==> src/rtl/pipe_hazard_ctrl.sv <==
// pipe_hazard_ctrl
//   Stall/flush sequencer for a 5-stage pipeline (IF/ID, ID/EX, EX/MEM, MEM/WB).
//   Detects load-use hazards and taken-branch redirects, runs the dmem
//   request/acknowledge handshake, and freezes the pipeline while memory is busy.
//   Stage registers act on the enables/flushes at the next rising clk edge.
//
//   Build option: define PIPE_PERF_CNT_EN to add saturating performance counters.
//
// Ports
//   clk, reset              clock (rising edge), asynchronous active-high reset
//   id_rs1/rs2_addr, id_uses_rs1/rs2   source operands of the ID instruction
//   ex_MemRead, ex_RegWrite, ex_rd_addr  EX instruction destination info
//   ex_branch_taken         EX resolved a taken branch/jump
//   mem_MemRead/MemWrite    memory op in MEM; dmem_ack completes it this cycle
//   dmem_req                data memory request
//   pc_en, if_id_en, id_ex_en, ex_mem_en   stage load enables
//   if_id_flush, id_ex_flush               stage squash controls
//   mem_wb_bubble           MEM/WB loads RegWrite=0
//   mem_err                 sticky dmem timeout flag
//   perf_stall_cycles, perf_flushes, perf_load_use  (PIPE_PERF_CNT_EN only)

module pipe_hazard_ctrl #(
    parameter int MAX_WAIT = 16,
    parameter int CNT_W    = 32
) (
    input  logic             clk,
    input  logic             reset,
    input  logic [4:0]       id_rs1_addr,
    input  logic [4:0]       id_rs2_addr,
    input  logic             id_uses_rs1,
    input  logic             id_uses_rs2,
    input  logic             ex_MemRead,
    input  logic             ex_RegWrite,
    input  logic [4:0]       ex_rd_addr,
    input  logic             ex_branch_taken,
    input  logic             mem_MemRead,
    input  logic             mem_MemWrite,
    input  logic             dmem_ack,
    output logic             dmem_req,
    output logic             pc_en,
    output logic             if_id_en,
    output logic             if_id_flush,
    output logic             id_ex_en,
    output logic             id_ex_flush,
    output logic             ex_mem_en,
    output logic             mem_wb_bubble,
`ifdef PIPE_PERF_CNT_EN
    output logic [CNT_W-1:0] perf_stall_cycles,
    output logic [CNT_W-1:0] perf_flushes,
    output logic [CNT_W-1:0] perf_load_use,
`endif
    output logic             mem_err
);

    localparam int WCW = $clog2(MAX_WAIT + 1);

    // Elaboration-time sanity checks on the parameters.
    if (MAX_WAIT < 2) begin : g_bad_max_wait
        $error("pipe_hazard_ctrl: MAX_WAIT must be >= 2");
    end
    if (CNT_W < 1) begin : g_bad_cnt_w
        $error("pipe_hazard_ctrl: CNT_W must be >= 1");
    end

    typedef enum logic [1:0] {RUN, MEM_WAIT, ERROR} state_e;

    state_e           state_q, state_d;
    logic [WCW-1:0]   wait_cnt_q, wait_cnt_d;
    logic             mem_err_q, mem_err_d;

    logic mem_op;
    logic freeze;
    logic load_use;
    logic br_flush;   // branch redirect actually applied this cycle
    logic lu_stall;   // load-use bubble actually applied this cycle

    assign mem_op = mem_MemRead | mem_MemWrite;

    assign load_use = ex_MemRead & ex_RegWrite & (ex_rd_addr != 5'd0) &
                      ((id_uses_rs1 & (id_rs1_addr == ex_rd_addr)) |
                       (id_uses_rs2 & (id_rs2_addr == ex_rd_addr)));

    // ------------------------------------------------------------------
    // Memory handshake FSM
    // ------------------------------------------------------------------
    always_ff @(posedge clk or posedge reset) begin
        if (reset) begin
            state_q    <= RUN;
            wait_cnt_q <= '0;
            mem_err_q  <= 1'b0;
        end else begin
            state_q    <= state_d;
            wait_cnt_q <= wait_cnt_d;
            mem_err_q  <= mem_err_d;
        end
    end

    always_comb begin
        state_d    = state_q;
        wait_cnt_d = wait_cnt_q;
        mem_err_d  = mem_err_q;
        freeze     = 1'b0;
        case (state_q)
            RUN: begin
                // An acked access in RUN is zero-wait and needs no freeze.
                if (mem_op && !dmem_ack) begin
                    freeze     = 1'b1;
                    state_d    = MEM_WAIT;
                    wait_cnt_d = WCW'(1);
                end
            end
            MEM_WAIT: begin
                if (dmem_ack) begin
                    // Released in the ack cycle itself.
                    state_d    = RUN;
                    wait_cnt_d = '0;
                end else begin
                    freeze     = 1'b1;
                    wait_cnt_d = wait_cnt_q + WCW'(1);
                    if (wait_cnt_q == WCW'(MAX_WAIT - 1)) begin
                        state_d   = ERROR;
                        mem_err_d = 1'b1;
                    end
                end
            end
            ERROR: begin
                freeze = 1'b1;   // only reset leaves this state
            end
            default: begin
                state_d = RUN;
            end
        endcase
    end

    // ------------------------------------------------------------------
    // Stage controls. Freeze outranks the branch so a held taken branch
    // fires on the first unfrozen cycle; the branch outranks load-use
    // because the stalled ID instruction is squashed anyway.
    // ------------------------------------------------------------------
    always_comb begin
        dmem_req      = mem_op & (state_q != ERROR);
        pc_en         = 1'b1;
        if_id_en      = 1'b1;
        if_id_flush   = 1'b0;
        id_ex_en      = 1'b1;
        id_ex_flush   = 1'b0;
        ex_mem_en     = 1'b1;
        mem_wb_bubble = 1'b0;
        mem_err       = mem_err_q;
        br_flush      = 1'b0;
        lu_stall      = 1'b0;

        if (freeze) begin
            pc_en         = 1'b0;
            if_id_en      = 1'b0;
            id_ex_en      = 1'b0;
            ex_mem_en     = 1'b0;
            mem_wb_bubble = 1'b1;
        end else if (ex_branch_taken) begin
            if_id_flush = 1'b1;
            id_ex_flush = 1'b1;
            br_flush    = 1'b1;
        end else if (load_use) begin
            pc_en       = 1'b0;
            if_id_en    = 1'b0;
            id_ex_flush = 1'b1;
            lu_stall    = 1'b1;
        end

        // Outputs are forced low while reset is held, independent of clk.
        if (reset) begin
            dmem_req      = 1'b0;
            pc_en         = 1'b0;
            if_id_en      = 1'b0;
            if_id_flush   = 1'b0;
            id_ex_en      = 1'b0;
            id_ex_flush   = 1'b0;
            ex_mem_en     = 1'b0;
            mem_wb_bubble = 1'b0;
            mem_err       = 1'b0;
            br_flush      = 1'b0;
            lu_stall      = 1'b0;
        end
    end

`ifdef PIPE_PERF_CNT_EN
    // ------------------------------------------------------------------
    // Saturating performance counters
    // ------------------------------------------------------------------
    logic [CNT_W-1:0] stall_cnt_q, flush_cnt_q, lu_cnt_q;

    always_ff @(posedge clk or posedge reset) begin
        if (reset) begin
            stall_cnt_q <= '0;
            flush_cnt_q <= '0;
            lu_cnt_q    <= '0;
        end else begin
            if ((freeze || lu_stall) && (stall_cnt_q != '1))
                stall_cnt_q <= stall_cnt_q + CNT_W'(1);
            if (br_flush && (flush_cnt_q != '1))
                flush_cnt_q <= flush_cnt_q + CNT_W'(1);
            if (lu_stall && (lu_cnt_q != '1))
                lu_cnt_q <= lu_cnt_q + CNT_W'(1);
        end
    end

    assign perf_stall_cycles = stall_cnt_q;
    assign perf_flushes      = flush_cnt_q;
    assign perf_load_use     = lu_cnt_q;
`endif

endmodule

==> config.mk <==
export PLATFORM = ihp-sg13g2
export DESIGN_NAME = pipe_hazard_ctrl
export DESIGN_NICKNAME = d
export VERILOG_FILES = /design/src/rtl/pipe_hazard_ctrl.sv
export SDC_FILE = /design/constraint.sdc
export NUM_CORES = 1
export LEC_CHECK = 0
export BUFFER_PORTS_ARGS = -buffer_cell sg13g2_buf_2
export CAP_MARGIN = 30
export CORE_AREA = 24 24 87 90
export CTS_CLUSTER_SIZE = 7
export DETAILED_ROUTE_END_ITERATION = 8
export DIE_AREA = 0 0 111 114
export HOLD_SLACK_MARGIN = 0.05
export PLACE_DENSITY_LB_ADDON = 0.2
export SETUP_SLACK_MARGIN = 0.2
export SLEW_MARGIN = 20
export SYNTH_ARGS = -nofsm -noshare
export SYNTH_HDL_FRONTEND = slang
export SYNTH_SLANG_ARGS = --single-unit
==> constraint.sdc <==
create_clock -name clk -period 0.9 [get_ports clk]
set_input_delay 0.18 -clock clk [delete_from_list [all_inputs] [get_ports clk]]
set_output_delay 0.18 -clock clk [all_outputs]
set_load 0.01 [all_outputs]
==> results.cfg, run 1 <==
[final_layout]
fin_nets = 159
n_antenna_cell = 0
area_growth_pct = 69.4
drive_gt1_frac = 0.489
multi_input_area_um2 = 670
layout.area.seq_um2 = 401
layout_commonest_cell = buf_2
fillerInstances = 231
final_cell_mix = buf_2, buf_1, xor2_1, buf_8, o21ai_1

[yosys]
ys.warnings.count = 1
syn_inst = 74
synth_area_per_cell_um2 = 14.3
yosys_register_bits = 8
yosysSeqAreaShare = 0.369
synth_cell_type_count = 22
syn-cell-area_um2 = 1060
synth_nets = 99

[die]
core-area_um2 = 3800
io_pins = 34
die_w_um = 111
start_util = 0.279
num_rows = 16
dieArea_um2 = 12700
taps = 0
fp.dieH_um = 114

[sta]
grt_setup_unrepaired = yes
setup_tns_ns = -0.924
report.final.slew_viol_count = 0
hold_viol = 0
finalWorstSetupSlack_ns = -0.183
worst_pin_slew_ns = 0.231
period_needed_ns = 1.08
finalSetupViolations = 7
drv_fanout = 0
skew_ns = 0.000629
fin_crit_sh = 1.20
max_freq_mhz = 923
max_slew_margin = 0.908

[critical_path]
path_class = input pin to primary output
cp-end-kind = primary output
critPathLaunchType = input pin
cp.required_ns = 0.72
cp_max_fo = 3
critical_path_arrival_ns = 0.90

[clock_network]
cts-root-buf = buf_2
clkSinkCount = 8
cts.clk_slew.worst_paths_ns = 0.05
clk_latency_ns = 0.15
cts.htree.levels = 1
cts_buffers = 3
cts_tree = built
clock_path_buffers = 2
hold_buffers = 0

[status]
status = finished, violations left
violations = negative setup slack

[detailed_routing]
drc = 0
firstDrtPassIters = 4
vias = 668
initialDrtViolationCount = 28
wl_um = 3050
wl_per_cell_um = 22.9
postRouteAntennaNets = 0
viasPerCell = 5.02

[pwr]
ir_worst_vdd_mv = 2.74
cellLeakagePower_nw = 140
powerDensity_nw_per_um2 = 501

[placed_design]
place_hpwl_um = 2340
port_buffers = 33
post-place-ws_ns = -0.207
gp_congestion = 0.538

[global_routing]
grt_use_total = 0.0325
grt_pass1_vias = 664
antenna_found_initial = 0
grt_pass1_wl_um = 4340
grt_overflow_total = 0
grt_max_degree = 9

[hold_path]
hp-class = input pin to flop

[job]
max-cap-violations = 0
[power breakdown]
part | switching, mW | internal [mW] | total, mW
logic | 0.0907 | 0.139 | 0.230
registers | 0.0102 | 0.502 | 0.512
clock network | 0.0806 | 0.0784 | 0.159
total | 0.181 | 0.719 | 0.901
[sequential cells by signal, indices dropped and copies added (netlist names)]
| signal | count |
|---|---|
| wait_cnt_q | 5 |
| state_q | 2 |
| mem_err_q | 1 |
[critical path, cell delays in order]
cell and delay [ns]:
buf_16 0.06, xor2_1 0.11, nor4_2 0.15, a22oi_1 0.11, o21ai_1 0.11, and2_1 0.10, buf_2 0.08
[per-layer routing]
metal / global-route usage / routed length (um) / vias up
Metal1: - / - / 374
Metal2: 0.0887 / 1840 / 294
Metal3: 0.0472 / 1210 / 0
Metal4: 0 / 0 / 0
Metal5: 0 / 0 / -
[synthesized netlist by cell type (all sizes together)]
cell    count  area (um2)
dfrbpq      8         392
xor2        8         116
and2        6        54.4
nor2        6        47.2
o21ai       6        54.4
inv         5        27.2
a21o        4        50.8
a21oi       3        27.2
nand2       3        21.8
nand2b      3        27.2
nand3       3        27.2
nor2b       3        27.2
nor3        3        27.2
nor4        3        54.4
a22oi       2        21.7
buf         2        14.5
or2         2        18.1
xnor2       2        29.0
and3        1        12.7
nand4       1        10.9
[cells by family (layout without fill, tap and decap cells)]
family | count (synthesis) | count (layout) | synth area share
buffers and inverters | 7 | 66 | 0.0393
AND/OR/NAND/NOR | 34 | 34 | 0.309
XOR/XNOR | 10 | 10 | 0.137
AO/OA/AOI/OAI | 15 | 15 | 0.145
flip-flops | 8 | 8 | 0.369
[area by class of cell]
type,count,share of cell area
Multi-Input combinational cell,59,0.372
Timing Repair Buffer,57,0.368
Sequential cell,8,0.223
Clock buffer,4,0.0192
Inverter,5,0.0172
[what timing repair did]
action / 4_1_cts / 5_1_grt
cloned: 0 / 0
pin swaps: 14 / 10
setup endpoints to repair: 16 / 17
setup buffers: 9 / 5
gates resized for setup: 15 / 12
[through the flow]
step | instance area, um2 | hold slack [ns] | power, mW | instances | utilization
after floorplan | 1090 | 0.282 | 0.600 | 74 | -
after global placement | 1450 | 0.295 | 0.680 | 115 | 0.380
after detailed placement | 1450 | 0.300 | 0.682 | 115 | 0.380
after CTS | 1670 | 0.241 | 0.870 | 128 | 0.438
after global routing | 1800 | 0.245 | 0.939 | 133 | 0.473
final | 1800 | 0.247 | 0.901 | 133 | 0.473
[path summary, 6_finish.rpt]
check,endpoint,from,slack (ns),depth (start not counted)
setup reg to reg,wait_cnt_q[2],state_q[0],0.04,6
hold reg to reg,wait_cnt_q[2],wait_cnt_q[2],0.30,1
setup / recovery,id_ex_flush,ex_rd_addr[1],-0.18,7
min in group asynchronous,wait_cnt_q[0],reset,0.52,3
hold / removal,wait_cnt_q[0],dmem_ack,0.25,3
max in group asynchronous,wait_cnt_q[4],reset,0.36,3
Note: power is estimated with default switching activity, not from simulation.
==> run 2, diff against run 1 <==
--- a/config.mk
+++ b/config.mk
@@ -12,7 +12,7 @@
 export DETAILED_ROUTE_END_ITERATION = 8
 export DIE_AREA = 0 0 111 114
 export HOLD_SLACK_MARGIN = 0.05
-export PLACE_DENSITY_LB_ADDON = 0.2
+export PLACE_DENSITY = 0.63
 export SETUP_SLACK_MARGIN = 0.2
 export SLEW_MARGIN = 20
 export SYNTH_ARGS = -nofsm -noshare
==> results.cfg, run 2 (same netlist as run 1, synthesis figures left out) <==
[status]
status = finished, violations left
violations = negative setup slack

[pwr]
cellLeakagePower_nw = 137
powerDensity_nw_per_um2 = 499
ir_worst_vdd_mv = 4.32

[global_routing]
grt_pass1_vias = 742
antenna_found_initial = 0
grt_overflow_total = 0
grt_use_total = 0.0349
grt_pass1_wl_um = 4720
grt_max_degree = 9

[detailed_routing]
postRouteAntennaNets = 0
wl_um = 3280
wl_per_cell_um = 24.0
viasPerCell = 5.28
vias = 723
firstDrtPassIters = 4
initialDrtViolationCount = 44
drc = 0

[clock_network]
clkSinkCount = 8
hold_buffers = 0
cts-root-buf = buf_2
cts_buffers = 3
clk_latency_ns = 0.15
clock_path_buffers = 2
cts_tree = built
cts.htree.levels = 1
cts.clk_slew.worst_paths_ns = 0.05

[critical_path]
rr_endpoint = wait_cnt_q[3]
cp-end-kind = primary output
r2r_slack_ns = 0.01
critPathLaunchType = input pin
reg2reg_from = state_q[1]
cp_max_fo = 3
path_class = input pin to primary output
reg2reg_depth = 6
critical_path_arrival_ns = 0.94
cp.required_ns = 0.72

[die]
fp.dieH_um = 114
io_pins = 34
start_util = 0.279
dieArea_um2 = 12700
core-area_um2 = 3800
die_w_um = 111
num_rows = 16
taps = 0

[sta]
max_slew_margin = 0.906
finalSetupViolations = 7
worst_pin_slew_ns = 0.235
finalWorstSetupSlack_ns = -0.221
skew_ns = 0.00168
period_needed_ns = 1.12
hold_slack_ns = 0.247
hold_viol = 0
fin_crit_sh = 1.25
drv_fanout = 0
setup_tns_ns = -0.974
max_freq_mhz = 892
report.final.slew_viol_count = 0
grt_setup_unrepaired = yes

[final_layout]
n_antenna_cell = 0
largest_register_ffs = 5
regMostFlops = wait_cnt_q
reg.largest.list = wait_cnt_q x5, state_q x2, mem_err_q x1
drive_gt1_frac = 0.526
fin_nets = 163
final_cell_mix = buf_2, buf_1, xor2_1, dfrbpq_2
layout_commonest_cell = buf_2
finalCoreUtilization = 0.483
stdcell_count = 137
area_growth_pct = 73.0

[placed_design]
gp_congestion = 0.589
dp_cells = 117
post-place-ws_ns = -0.200
port_buffers = 33
place_hpwl_um = 2330

[job]
max-cap-violations = 0

[hold_path]
min-delay-start = dmem_ack
hold_depth = 3
hp-class = input pin to flop
min_to = wait_cnt_q[0]
[run 2: cell types whose count changed in the layout (fill, tap and decap cells not counted), sizes merged]
cell	change
buf	+4
[run 2: per-stage QoR]
stage,power [mW],area (um2)
after floorplan,0.600,1090
after global placement,0.681,1460
after detailed placement,0.684,1460
after CTS,0.879,1670
after global routing,0.961,1840
final,0.916,1840
[run 2: cell type report]
| type | instances | area, um2 |
|---|---|---|
| inverters | 5 | 32.7 |
| multi-input cells | 59 | 689 |
| fillers | 236 | 1970 |
| clock buffers | 4 | 34.5 |
| repair buffers | 61 | 675 |
| flip-flops and latches | 8 | 405 |
[run 2: worst max-delay path, stage by stage]
cell and delay [ns]:
buf_16 0.06, xor2_1 0.11, nor4_2 0.15, a22oi_1 0.13
o21ai_1 0.12, and2_1 0.11, buf_2 0.08
[run 2: routing by layer]
layer	wire length (um)	part of all wire	vias to the layer above	GRT usage
Metal1	-	-	386	-
Metal3	1520	0.46	15	0.0574
Metal4	66	0.020	0	0
Metal2	1700	0.52	322	0.0860
Metal5	0	0	-	0
[run 2: worst max-delay path by stage]
stage,cells past startpoint,slack [ns],end,startpoint
after floorplan,6,-0.05,pc_en,id_rs2_addr[0]
after global placement,7,-0.18,id_ex_flush,ex_rd_addr[1]
after detailed placement,7,-0.20,id_ex_flush,ex_rd_addr[1]
after CTS,7,-0.18,id_ex_flush,ex_rd_addr[1]
after global routing,7,-0.27,id_ex_flush,ex_rd_addr[1]
final,7,-0.22,id_ex_flush,ex_rd_addr[1]
[run 2: timing repair]
| item | CTS | global route |
|---|---|---|
| pin swaps | 15 | 14 |
| setup endpoints to repair | 16 | 17 |
| endpoints found under the hold margin | 0 | 0 |
| setup buffers | 10 | 6 |
| gates resized for setup | 14 | 20 |
[run 2: power breakdown]
group | switching, mW | internal, mW | total (mW)
registers | 0.0107 | 0.502 | 0.513
clock network | 0.0822 | 0.0784 | 0.161
logic | 0.0998 | 0.143 | 0.243
==> run 3, diff against run 2 <==
--- a/config.mk
+++ b/config.mk
@@ -13,6 +13,7 @@
 export DIE_AREA = 0 0 111 114
 export HOLD_SLACK_MARGIN = 0.05
 export PLACE_DENSITY = 0.63
+export REMOVE_ABC_BUFFERS = 1
 export SETUP_SLACK_MARGIN = 0.2
 export SLEW_MARGIN = 20
 export SYNTH_ARGS = -nofsm -noshare
==> results.cfg, run 3 (same netlist as run 1, synthesis figures left out) <==
[sta]
max_freq_mhz = 915
report.final.slew_viol_count = 0
drv_fanout = 0
period_needed_ns = 1.09
skew_ns = 0.00804
finalWorstSetupSlack_ns = -0.193
hold_slack_ns = 0.237
max_slew_margin = 0.907
worst_pin_slew_ns = 0.233
grt_setup_unrepaired = yes
fin_crit_sh = 1.21
finalSetupViolations = 7
hold_viol = 0

[pwr]
p_switching_mw = 0.179
powerDensity_nw_per_um2 = 495
seq_power_share = 0.581
p_comb_frac = 0.254
clock_power_share = 0.166
ir_worst_vdd_mv = 1.29
cellLeakagePower_nw = 138
p_int_mw = 0.697
swShare = 0.204

[detailed_routing]
routed.top_layer = Metal4
wl_per_cell_um = 23.0
wl_metal4_um = 12
viasPerCell = 4.86
wl_um = 3030
postRouteAntennaNets = 0
drt-metal2-wl_um = 1730
initialDrtViolationCount = 48
vias = 641
firstDrtPassIters = 3
dr_wl_metal3_um = 1300
drc = 0

[clock_network]
clock_path_buffers = 2
clkSinkCount = 8
clk_latency_ns = 0.16
cts_tree = built
cts.clk_slew.worst_paths_ns = 0.05
cts.htree.levels = 1
cts-root-buf = buf_2
cts_buffers = 3
hold_buffers = 0

[die]
core-area_um2 = 3800
dieArea_um2 = 12700
io_pins = 34
fp.dieH_um = 114
num_rows = 16
die_w_um = 111
start_util = 0.279
taps = 0

[global_routing]
grt_use_total = 0.0331
grt_max_degree = 9
antenna_found_initial = 0
grt_pass1_vias = 681
grt_overflow_total = 0
grt_pass1_wl_um = 4500

[final_layout]
area_growth_pct = 66.8
fillerInstances = 245
n_antenna_cell = 0
fin_nets = 159
largest_register_ffs = 5
regMostFlops = wait_cnt_q
final_cell_mix = buf_2, buf_1, xor2_1, buf_8, o21ai_1
reg.largest.list = wait_cnt_q x5, state_q x2, mem_err_q x1
drive_gt1_frac = 0.508
layout_commonest_cell = buf_2

[placed_design]
post-place-ws_ns = -0.190
gp_congestion = 0.553
place_hpwl_um = 2430
port_buffers = 33

[critical_path]
cp_max_fo = 2
cp-end-kind = primary output
critical_path_arrival_ns = 0.91
cp.required_ns = 0.72
path_class = input pin to primary output
critPathLaunchType = input pin

[status]
status = finished, violations left
violations = negative setup slack

[job]
max-cap-violations = 0

[hold_path]
hp-class = input pin to flop
[run 3: cell type report]
class | instances | area, um2 | area share
inverters | 5 | 30.8 | 0.0174
repair buffers | 57 | 630 | 0.356
multi-input cells | 59 | 682 | 0.385
clock buffers | 3 | 27.2 | 0.0154
flip-flops and latches | 8 | 401 | 0.226
[run 3: what timing repair did]
item / CTS / global route
pin swaps: 21 / 7
setup buffers: 8 / 3
hold endpoints to repair: 0 / 0
setup endpoints to repair: 16 / 17
resized for setup: 28 / 9
[run 3: path summary, 6_finish.rpt]
path                                 endpoint  cells after the start      startpoint  slack, ns
max in group asynchronous       wait_cnt_q[3]                      3           reset       0.35
min in group asynchronous          state_q[1]                      3           reset       0.52
worst max-delay path                 if_id_en                      8  id_rs2_addr[0]      -0.19
worst min register to register      mem_err_q                      1       mem_err_q       0.32
worst max register to register  wait_cnt_q[2]                      5      state_q[1]       0.08
worst min-delay path            wait_cnt_q[0]                      3        dmem_ack       0.24
[run 3: routing by layer]
layer   up-vias  GRT usage
Metal5        -          0
Metal2      268     0.0814
Metal1      371          -
Metal4        0          0
Metal3        2     0.0546
[run 3: power by group through the flow]
stage | combinational (mW) | sequential [mW] | clock (mW)
CTS | 0.205 | 0.509 | 0.147
finish | 0.222 | 0.509 | 0.145
global placement | 0.162 | 0.514 | 0
global route | 0.239 | 0.509 | 0.170
detailed placement | 0.166 | 0.515 | 0
floorplan | 0.0748 | 0.516 | 0
[run 3: metrics by stage]
stage | power, mW | util | setup TNS (ns) | instance area, um2 | std cells
finish | 0.877 | 0.466 | -0.904 | 1770 | 132
global route | 0.918 | 0.466 | -1.31 | 1770 | 132
CTS | 0.861 | 0.443 | -0.781 | 1690 | 129
detailed placement | 0.681 | 0.379 | -0.689 | 1440 | 118
global placement | 0.676 | 0.379 | -0.559 | 1440 | 118
floorplan | 0.591 | - | -0.118 | 1050 | 72
[run 3: critical path: stages]
cell and delay (ns):
buf_2 0.06, xor2_1 0.11, nor4_2 0.14, a22oi_1 0.10, buf_1 0.09, nor3_2 0.09
nor2b_2 0.05, buf_2 0.09
